==> src/rtl/core_pkg.sv <==
// Shared front-end types and constants for the fetch path.
package core_pkg;

  localparam int unsigned PC_W     = 16;
  localparam int unsigned INSTR_W  = 16;
  localparam logic [PC_W-1:0] RESET_PC = '0;

  typedef struct packed {
    logic [PC_W-1:0]    pc;
    logic [INSTR_W-1:0] instr;
  } fetch_entry_t;

endpackage

==> src/rtl/fetch_redirect_unit_if.sv <==
// Fetch unit bus bundle: branch resolution, instruction-memory port and decode port.
interface fetch_redirect_unit_if;
  import core_pkg::*;

  logic [PC_W-1:0]    branchpc;
  logic               isbranchtaken;
  logic               imem_req_valid;
  logic               imem_req_ready;
  logic [PC_W-1:0]    imem_req_addr;
  logic               imem_resp_valid;
  logic [INSTR_W-1:0] imem_resp_data;
  logic               dec_valid;
  logic               dec_ready;
  logic [INSTR_W-1:0] dec_instr;
  logic [PC_W-1:0]    dec_pc;

  modport master (
    input  branchpc, isbranchtaken, imem_req_ready, imem_resp_valid, imem_resp_data, dec_ready,
    output imem_req_valid, imem_req_addr, dec_valid, dec_instr, dec_pc
  );

  modport slave (
    output branchpc, isbranchtaken, imem_req_ready, imem_resp_valid, imem_resp_data, dec_ready,
    input  imem_req_valid, imem_req_addr, dec_valid, dec_instr, dec_pc
  );

endinterface

==> src/rtl/fetch_fifo.sv <==
// Synchronous FIFO of fetched {pc, instr} entries with flush and a registered head.
module fetch_fifo
  import core_pkg::*;
#(
  parameter int unsigned DEPTH = 4
) (
  input  logic                           clk,
  input  logic                           rst_n,
  input  logic                           flush,
  input  logic                           push,
  input  logic                           pop,
  input  fetch_entry_t                   din,
  output fetch_entry_t                   head,
  output logic [$clog2(DEPTH+1)-1:0]     count
);

  localparam int unsigned AW = $clog2(DEPTH);
  localparam int unsigned CW = $clog2(DEPTH + 1);

  fetch_entry_t  mem [DEPTH];
  logic [AW-1:0] rd_ptr;
  logic [AW-1:0] wr_ptr;
  logic          do_push;
  logic          do_pop;

  always_comb begin
    do_push = push && !flush;
    do_pop  = pop && !flush && (count != '0);
  end

  always_ff @(posedge clk) begin
    if (do_push) mem[wr_ptr] <= din;
  end

  // Head register tracks the entry that will sit at rd_ptr after this edge.
  always_ff @(posedge clk or negedge rst_n) begin
    if (!rst_n) begin
      rd_ptr <= '0;
      wr_ptr <= '0;
      count  <= '0;
      head   <= '0;
    end else if (flush) begin
      rd_ptr <= '0;
      wr_ptr <= '0;
      count  <= '0;
      head   <= '0;
    end else begin
      if (do_push) wr_ptr <= wr_ptr + AW'(1);
      if (do_pop)  rd_ptr <= rd_ptr + AW'(1);
      case ({do_push, do_pop})
        2'b10:   count <= count + CW'(1);
        2'b01:   count <= count - CW'(1);
        default: count <= count;
      endcase
      if (do_pop) begin
        if (count > CW'(1))  head <= mem[rd_ptr + AW'(1)];
        else if (do_push)    head <= din;
      end else if (do_push && (count == '0)) begin
        head <= din;
      end
    end
  end

endmodule

==> src/rtl/fetch_redirect_unit.sv <==
// Fetch PC owner: credit-limited in-order imem requests, response buffering and branch redirect.
module fetch_redirect_unit
  import core_pkg::*;
#(
  parameter int unsigned DEPTH = 4
) (
  input logic                   clk,
  input logic                   rst_n,
  fetch_redirect_unit_if.master bus
);

  localparam int unsigned CW = $clog2(DEPTH + 1);
  localparam int unsigned SW = CW + 1;

  logic [PC_W-1:0] fetch_pc;
  logic [PC_W-1:0] resp_pc;
  logic [CW-1:0]   in_flight;
  logic [CW-1:0]   squash_cnt;
  logic [CW-1:0]   count;
  logic            req_fire;
  logic            resp_keep;
  logic            pop;
  fetch_entry_t    push_entry;
  fetch_entry_t    head;

  // Requests are only issued while queue slots cover every outstanding beat.
  always_comb begin
    bus.imem_req_valid = rst_n && !bus.isbranchtaken &&
                         ((SW'(in_flight) + SW'(count)) < SW'(DEPTH));
    bus.imem_req_addr  = fetch_pc;
    bus.dec_valid      = (count != '0) && !bus.isbranchtaken;
    bus.dec_instr      = head.instr;
    bus.dec_pc         = head.pc;
    req_fire           = bus.imem_req_valid && bus.imem_req_ready;
    resp_keep          = bus.imem_resp_valid && (squash_cnt == '0) && !bus.isbranchtaken;
    pop                = bus.dec_valid && bus.dec_ready;
    push_entry.pc      = resp_pc;
    push_entry.instr   = bus.imem_resp_data;
  end

  // Redirect reloads both PCs and marks every still-pending beat as stale.
  always_ff @(posedge clk or negedge rst_n) begin
    if (!rst_n) begin
      fetch_pc   <= RESET_PC;
      resp_pc    <= RESET_PC;
      in_flight  <= '0;
      squash_cnt <= '0;
    end else begin
      in_flight <= in_flight + CW'(req_fire) - CW'(bus.imem_resp_valid);
      if (bus.isbranchtaken) begin
        fetch_pc   <= bus.branchpc;
        resp_pc    <= bus.branchpc;
        squash_cnt <= in_flight - CW'(bus.imem_resp_valid);
      end else begin
        if (req_fire) fetch_pc <= fetch_pc + PC_W'(1);
        if (bus.imem_resp_valid) begin
          if (squash_cnt != '0) squash_cnt <= squash_cnt - CW'(1);
          else                  resp_pc    <= resp_pc + PC_W'(1);
        end
      end
    end
  end

  fetch_fifo #(
    .DEPTH (DEPTH)
  ) u_fifo (
    .clk   (clk),
    .rst_n (rst_n),
    .flush (bus.isbranchtaken),
    .push  (resp_keep),
    .pop   (pop),
    .din   (push_entry),
    .head  (head),
    .count (count)
  );

endmodule

==> src/flat_wrapper.sv <==
// flat-port wrapper written by rule: the top's interface ports become plain ports
module fetch_redirect_unit_flat import core_pkg::*;
#(
  parameter int unsigned DEPTH = 4
)
  (clk, rst_n, bus_branchpc, bus_isbranchtaken, bus_imem_req_ready, bus_imem_resp_valid, bus_imem_resp_data, bus_dec_ready, bus_imem_req_valid, bus_imem_req_addr, bus_dec_valid, bus_dec_instr, bus_dec_pc);
  fetch_redirect_unit_if bus_i ();
  input logic clk;
  input logic rst_n;
  input wire logic [$bits(bus_i.branchpc)-1:0] bus_branchpc;
  input wire logic [$bits(bus_i.isbranchtaken)-1:0] bus_isbranchtaken;
  input wire logic [$bits(bus_i.imem_req_ready)-1:0] bus_imem_req_ready;
  input wire logic [$bits(bus_i.imem_resp_valid)-1:0] bus_imem_resp_valid;
  input wire logic [$bits(bus_i.imem_resp_data)-1:0] bus_imem_resp_data;
  input wire logic [$bits(bus_i.dec_ready)-1:0] bus_dec_ready;
  output wire logic [$bits(bus_i.imem_req_valid)-1:0] bus_imem_req_valid;
  output wire logic [$bits(bus_i.imem_req_addr)-1:0] bus_imem_req_addr;
  output wire logic [$bits(bus_i.dec_valid)-1:0] bus_dec_valid;
  output wire logic [$bits(bus_i.dec_instr)-1:0] bus_dec_instr;
  output wire logic [$bits(bus_i.dec_pc)-1:0] bus_dec_pc;
  assign bus_i.branchpc = bus_branchpc;
  assign bus_i.isbranchtaken = bus_isbranchtaken;
  assign bus_i.imem_req_ready = bus_imem_req_ready;
  assign bus_i.imem_resp_valid = bus_imem_resp_valid;
  assign bus_i.imem_resp_data = bus_imem_resp_data;
  assign bus_i.dec_ready = bus_dec_ready;
  assign bus_imem_req_valid = bus_i.imem_req_valid;
  assign bus_imem_req_addr = bus_i.imem_req_addr;
  assign bus_dec_valid = bus_i.dec_valid;
  assign bus_dec_instr = bus_i.dec_instr;
  assign bus_dec_pc = bus_i.dec_pc;
  fetch_redirect_unit #(.DEPTH(DEPTH)) u_core (.clk(clk), .rst_n(rst_n), .bus(bus_i));
endmodule
==> config.mk <==
export PLATFORM = ihp-sg13g2
export DESIGN_NAME = fetch_redirect_unit_flat
export DESIGN_NICKNAME = d
export VERILOG_FILES = /design/src/rtl/core_pkg.sv /design/src/rtl/fetch_redirect_unit_if.sv /design/src/rtl/fetch_fifo.sv /design/src/rtl/fetch_redirect_unit.sv /design/src/flat_wrapper.sv
export SDC_FILE = /design/constraint.sdc
export NUM_CORES = 1
export LEC_CHECK = 0
export BUFFER_PORTS_ARGS = -buffer_cell sg13g2_buf_2
export CAP_MARGIN = 10
export CORE_MARGIN = 24
export CORE_UTILIZATION = 42
export CTS_CLUSTER_SIZE = 6
export DETAILED_ROUTE_END_ITERATION = 10
export PLACE_DENSITY = 0.62
export SLEW_MARGIN = 5
export SYNTH_ARGS = -nofsm -noshare
export SYNTH_HDL_FRONTEND = slang
export SYNTH_SLANG_ARGS = --single-unit
==> constraint.sdc <==
create_clock -name clk -period 1.7 [get_ports clk]
set_clock_uncertainty 0.2 [all_clocks]
set_input_delay 0.34 -clock clk [delete_from_list [all_inputs] [get_ports clk]]
set_output_delay 0.34 -clock clk [all_outputs]
set_load 0.02 [all_outputs]
Word level (Yosys, flattened, before mapping)

Memory sizes are Yosys's and may differ from the RTL's.
Cells that the tools add are included.

Bits in registers: 77
Bits in writable memories: 128
Input port bits: 38
Output and inout port bits: 50
Logic and storage cells: 74
Memories kept: 1

Add/sub/neg operators: 11
$lt $le $gt $ge: 2
Equal/unequal tests: 4
Multiplexer cells: 21
Reduce and logical (&&, ||, !) cells: 26

Memories:

| name              | depth | bits a word | rd ports | clocked after Yosys merged registers in | wr ports | RTL line         | source |
|---|---|---|---|---|---|---|---|
| u_core.u_fifo.mem | 4     | 32          | 1        | 0                                       | 1        | fetch_fifo.sv:20 | `fetch_entry_t mem [DEPTH];` |

Operators with widths:

| operator                                             | count |
|---|---|
| two-way mux 32 bit                                   | 5 |
| two-way mux 16 bit                                   | 5 |
| adder 16 x 1 -> 16 bit (second input constant)       | 2 |
| two-way mux 3 bit                                    | 4 |
| nonzero test 3 bit                                   | 4 |
| logical AND 1 bit                                    | 11 |
| nonzero test 2 bit                                   | 5 |
| two-way mux 2 bit                                    | 4 |
| zero test 3 bit                                      | 2 |
| case mux 3 bit (2 select lines)                      | 1 |
| AND reduction 2 bit                                  | 3 |
| subtractor 3 x 1 -> 3 bit                            | 2 |
| subtractor 3 x 1 -> 3 bit (second input constant)    | 2 |
| adder 2 x 1 -> 2 bit (second input constant)         | 2 |
| adder 3 x 3 -> 4 bit                                 | 1 |
| < comparator 4 x 3 -> 1 bit (second input constant)  | 1 |
| != test 4 x 3 -> 1 bit (second input constant)       | 1 |
| adder 3 x 1 -> 3 bit                                 | 1 |
| adder 3 x 1 -> 3 bit (second input constant)         | 1 |
| > comparator 3 x 1 -> 1 bit (second input constant)  | 1 |
| equality test 2 x 1 -> 1 bit (second input constant) | 1 |
| equality test 2 bit (second input constant)          | 1 |
| two-way mux 1 bit                                    | 2 |
| != test 2 bit (second input constant)                | 1 |
| zero test 1 bit                                      | 1 |

Depth between registers and ports, before layout

Depth after elaboration: 8
Gate-level depth with buffers: 8

Modules after synthesis

Synthesis repeated with hierarchy kept, for this count alone.

Cell total of the unflattened synthesis: 764
Area total of the unflattened synthesis: 18,047.6 um^2

By module, submodules not included:

| module              | times used | cells each | area an instance (um^2) |
|---|---|---|---|
| fetch_fifo          | 1          | 540        | 14,096.1 |
| fetch_redirect_unit | 1          | 224        | 3,951.5 |

Least setup slack after synthesis

OpenSTA, ideal clock, no wires.

Kind: in2reg
Start point: input bus_imem_resp_valid
End point: memory u_core.u_fifo.mem[0][19] in the netlist's numbering
Arrival: 1.277 ns
Setup slack: 0.101 ns
Stages: 6
Cell sequence: buf_8 nor2b_1 nand2_2 nor4_2 buf_8 mux2_2

Longest elaborated chain between the ends: 5

RTL lines:

| element                                 | RTL line                  | source |
|---|---|---|
| start: declaration                      | flat_wrapper.sv:13        | `input wire logic [$bits(bus_i.imem_resp_valid)-1:0] bus_imem_resp_valid;` |
| logical AND 1 bit (2 in series)         | fetch_redirect_unit.sv:35 | `resp_keep = bus.imem_resp_valid && (squash_cnt == '0) && !bus.isbranchtaken;` |
| logical AND 1 bit                       | fetch_fifo.sv:27          | `do_push = push && !flush;` |
| two-way mux 1 bit                       | fetch_fifo.sv:32          | `if (do_push) mem[wr_ptr] <= din;` |
| two-way mux 1 bit (not written as such) | fetch_fifo.sv:32          |  |
| end: declaration                        | fetch_fifo.sv:20          |  |

No other way between the ends.

Worst setup path after layout

Start point: register u_core.u_fifo.count[1]
End point: output bus_imem_req_valid

Longest elaborated chain between the ends: 3

RTL lines:

| element                     | RTL line                  | source |
|---|---|---|
| start: declaration          | fetch_fifo.sv:14          | `output logic [$clog2(DEPTH+1)-1:0] count` |
| start signal: assignment    | fetch_fifo.sv:51          | `2'b10: count <= count + CW'(1);` |
| start signal: assignment    | fetch_fifo.sv:52          | `2'b01: count <= count - CW'(1);` |
| start signal: assignment    | fetch_fifo.sv:53          | `default: count <= count;` |
| adder 3 x 3 -> 4 bit        | fetch_redirect_unit.sv:29 | `((SW'(in_flight) + SW'(count)) < SW'(DEPTH));` |
| < comparator 4 x 3 -> 1 bit | fetch_redirect_unit.sv:29 |  |
| logical AND 1 bit           | fetch_redirect_unit.sv:28 | `bus.imem_req_valid = rst_n && !bus.isbranchtaken &&` |
| end: declaration            | flat_wrapper.sv:16        | `output wire logic [$bits(bus_i.imem_req_valid)-1:0] bus_imem_req_valid;` |

No other way between the ends.

==> results.json <==
{
  "status": "complete, no violations",
  "ioPinCount": 88,
  "arrival_ps": 980,
  "synthCells": 793,
  "fin_crit_sh": 0.895,
  "cts_root_buf": "buf_8",
  "cts_max_level": 3,
  "ys.flop_type": "dfrbpq_1",
  "postCtsSetupBuffers": 0,
  "finalWirelength_um": 32900,
  "design_area_mm2": 0.0221,
  "tap_cells": 0,
  "r2r_start": "u_core.resp_pc[0]",
  "drive_gt1_frac": 0.173,
  "hold_violations": 0,
  "grt_use_total": 0.0670,
  "die_w_um": 256,
  "max_freq_mhz": 657,
  "mostFrequentLayoutCells": "205 x dfrbpq_1, 150 x mux2_1, 128 x tiehi, 105 x buf_2, 75 x a21oi_1",
  "drtPass1Iterations": 4,
  "antenna_cells": 0,
  "clk_latency_ps": 300,
  "drt_iter0_markers": 263,
  "cts_tree": "built",
  "maxCapViolCount": 0,
  "fin_setup_tns_ps": 0,
  "syn_area_mm2": 0.0181,
  "layout.nets": 1126,
  "slew_headroom": 0.888,
  "crit_path_end": "bus_imem_req_valid",
  "cts_max_path_buffers": 3,
  "clk_pin_slew_ps": 20,
  "vdd_drop_max_v": 0.00946,
  "tightestPinTransition_ps": 282,
  "leakagePower_nw": 1430,
  "setup_violations": 0,
  "fin_cells": 1093,
  "ys_seq_area_frac": 0.555,
  "end_kind": "output pin",
  "grt_pass1_vias": 7158,
  "critPathTopFamily": "compound AO/OA/AOI/OAI gates",
  "cp-startpoint": "u_core.u_fifo.count[1]",
  "area_growth_pct": 22.2,
  "yosys_warnings": 1,
  "p_int_w": 0.0128,
  "worst-r2r-cell-count": 6,
  "vias_per_cell": 5.93,
  "startpoint_type": "register",
  "required_ps": 1160,
  "mostFrequentLayoutCell": "dfrbpq_1",
  "clkPwrFrac": 0.346,
  "fin_ws_ps": 178,
  "crit_type": "reg2out",
  "dp_hpwl_um": 24900,
  "grt.overflow.total": 0,
  "path_buf_inv": 1,
  "gp_congestion": 0.493,
  "r2r_end": "u_core.resp_pc[12]",
  "dieArea_mm2": 0.0653,
  "dr_total_vias": 6478,
  "wire_per_inst_um": 30.1,
  "dpl_cell_area_mm2": 0.0200,
  "place_ws_ps": 22.6,
  "hold_path_class": "in2reg",
  "numPlacedInstances": 1040,
  "cp_max_fo": 7,
  "cts_sinks": 205,
  "seqPwrFrac": 0.532,
  "drv_fanout": 0,
  "swShare": 0.183,
  "rows": 54,
  "p_per_area_mw_per_mm2": 710,
  "die_h_um": 256,
  "core-area_mm2": 0.0423,
  "rrSetupSlack_ps": 180,
  "comb_power_share": 0.123,
  "min_from": "bus_branchpc[14]",
  "cp_slowest_cell": "dfrbpq_1",
  "drc": 0,
  "drv_slew": 0,
  "synth.distinct_cells": 38,
  "rsz0062_at_grt": "false",
  "grt_pass1_wl_um": 50900,
  "antenna_found_initial": 0,
  "port_buffers": 87,
  "p_sw_w": 0.00288,
  "grt_start_max_net_pins": 9,
  "ys_ff_latch": 205,
  "cts_buffers": 44,
  "crit_chain": "a22oi_1, a21oi_2, nor2_1, buf_2",
  "syn_avg_cell_area_um2": 22.8,
  "ant_nets": 0,
  "critical_path_depth": 4,
  "post-route-util": 0.522,
  "finalCriticalPeriod_ps": 1520,
  "cpPeakStageDelay_ps": 240,
  "start_util": 0.428
}
-- worst min path at each step --
| stage | end | slack (ps) | depth (start not counted) |
|---|---|---|---|
| after CTS | u_core.resp_pc[4] | 0.8 | 3 |
| after floorplan | u_core.in_flight[2] | 70 | 1 |
| final | u_core.bus.imem_req_addr[14] | 40 | 3 |
| after detailed placement | u_core.in_flight[2] | 110 | 1 |
| after global routing | u_core.bus.imem_req_addr[0] | 4 | 2 |
| after global placement | u_core.in_flight[2] | 110 | 1 |
-- layout make-up --
| cell class | count | area (µm²) |
|---|---|---|
| clock buffers | 49 | 2030 |
| flip-flops and latches | 205 | 10000 |
| inverters | 17 | 94.3 |
| clock inverters | 2 | 16.3 |
| repair buffers | 201 | 1930 |
| tie cells | 128 | 929 |
| multi-input cells | 491 | 7070 |
| fillers | 2263 | 20200 |
-- flip-flops by register name, indices dropped and copies added (netlist names) --
name	flops
u_core.resp_pc	16
u_core.u_fifo.wr_ptr	2
u_core.u_fifo.mem	128
u_core.u_fifo.head	32
u_core.u_fifo.rd_ptr	2
u_core.bus.imem_req_addr	16
u_core.u_fifo.count	3
u_core.squash_cnt	3
u_core.in_flight	3
-- layer usage --
layer	routed length (µm)	global-route usage	vias up
Metal5	7	0	-
Metal1	-	-	3500
Metal4	259	0	2
Metal2	17700	0.162	2901
Metal3	14900	0.111	75
-- synthesized netlist by cell type (14+ instances only) --
library cell,count,area (µm²)
a21oi_1,76,689
and2_1,40,363
buf_1,43,312
buf_2,19,172
dfrbpq_1,205,10000
inv_1,16,87.1
mux2_1,150,2720
mux4_1,32,1220
nand2_1,14,102
nor2_1,19,138
o21ai_1,47,426
xnor2_1,14,203
xor2_1,18,261
-- through the flow --
stage          power, W  hold slack, ps
6_report         0.0157            36.1
5_1_grt          0.0162            4.30
4_1_cts          0.0158           0.806
3_5_place_dp     0.0103             108
3_3_place_gp     0.0103             107
2_1_floorplan   0.00979            73.7
-- power by group through the flow --
stage | registers [W] | logic, W | clock network (W)
global placement | 0.00838 | 0.00189 | 0
floorplan | 0.00831 | 0.00148 | 0
detailed placement | 0.00840 | 0.00192 | 0
finish | 0.00834 | 0.00192 | 0.00543
global route | 0.00844 | 0.00211 | 0.00568
CTS | 0.00836 | 0.00194 | 0.00548
-- worst min-delay path: cells and delay by family --
kind / cells / cell delay (ps)
buffers and inverters: 2 / 100
AO/OA/AOI/OAI: 1 / 60
-- timing repair --
item,in CTS,in global routing
gates resized for setup,0,1
hold buffers,0,2
endpoints found under the setup margin,0,1
endpoints found under the hold margin,0,2
-- cells by family (layout without fill, tap and decap cells) --
kind of cell	after synthesis	in the layout	share of synthesized area
flip-flops	205	205	0.555
multiplexers	186	186	0.222
AND/OR/NAND/NOR	142	142	0.0752
AO/OA/AOI/OAI	131	131	0.0671
buffers and inverters	96	269	0.0544
XOR/XNOR	32	32	0.0257
other	1	128	0.000401
No activity file was read; power rests on OpenSTA's default activity.
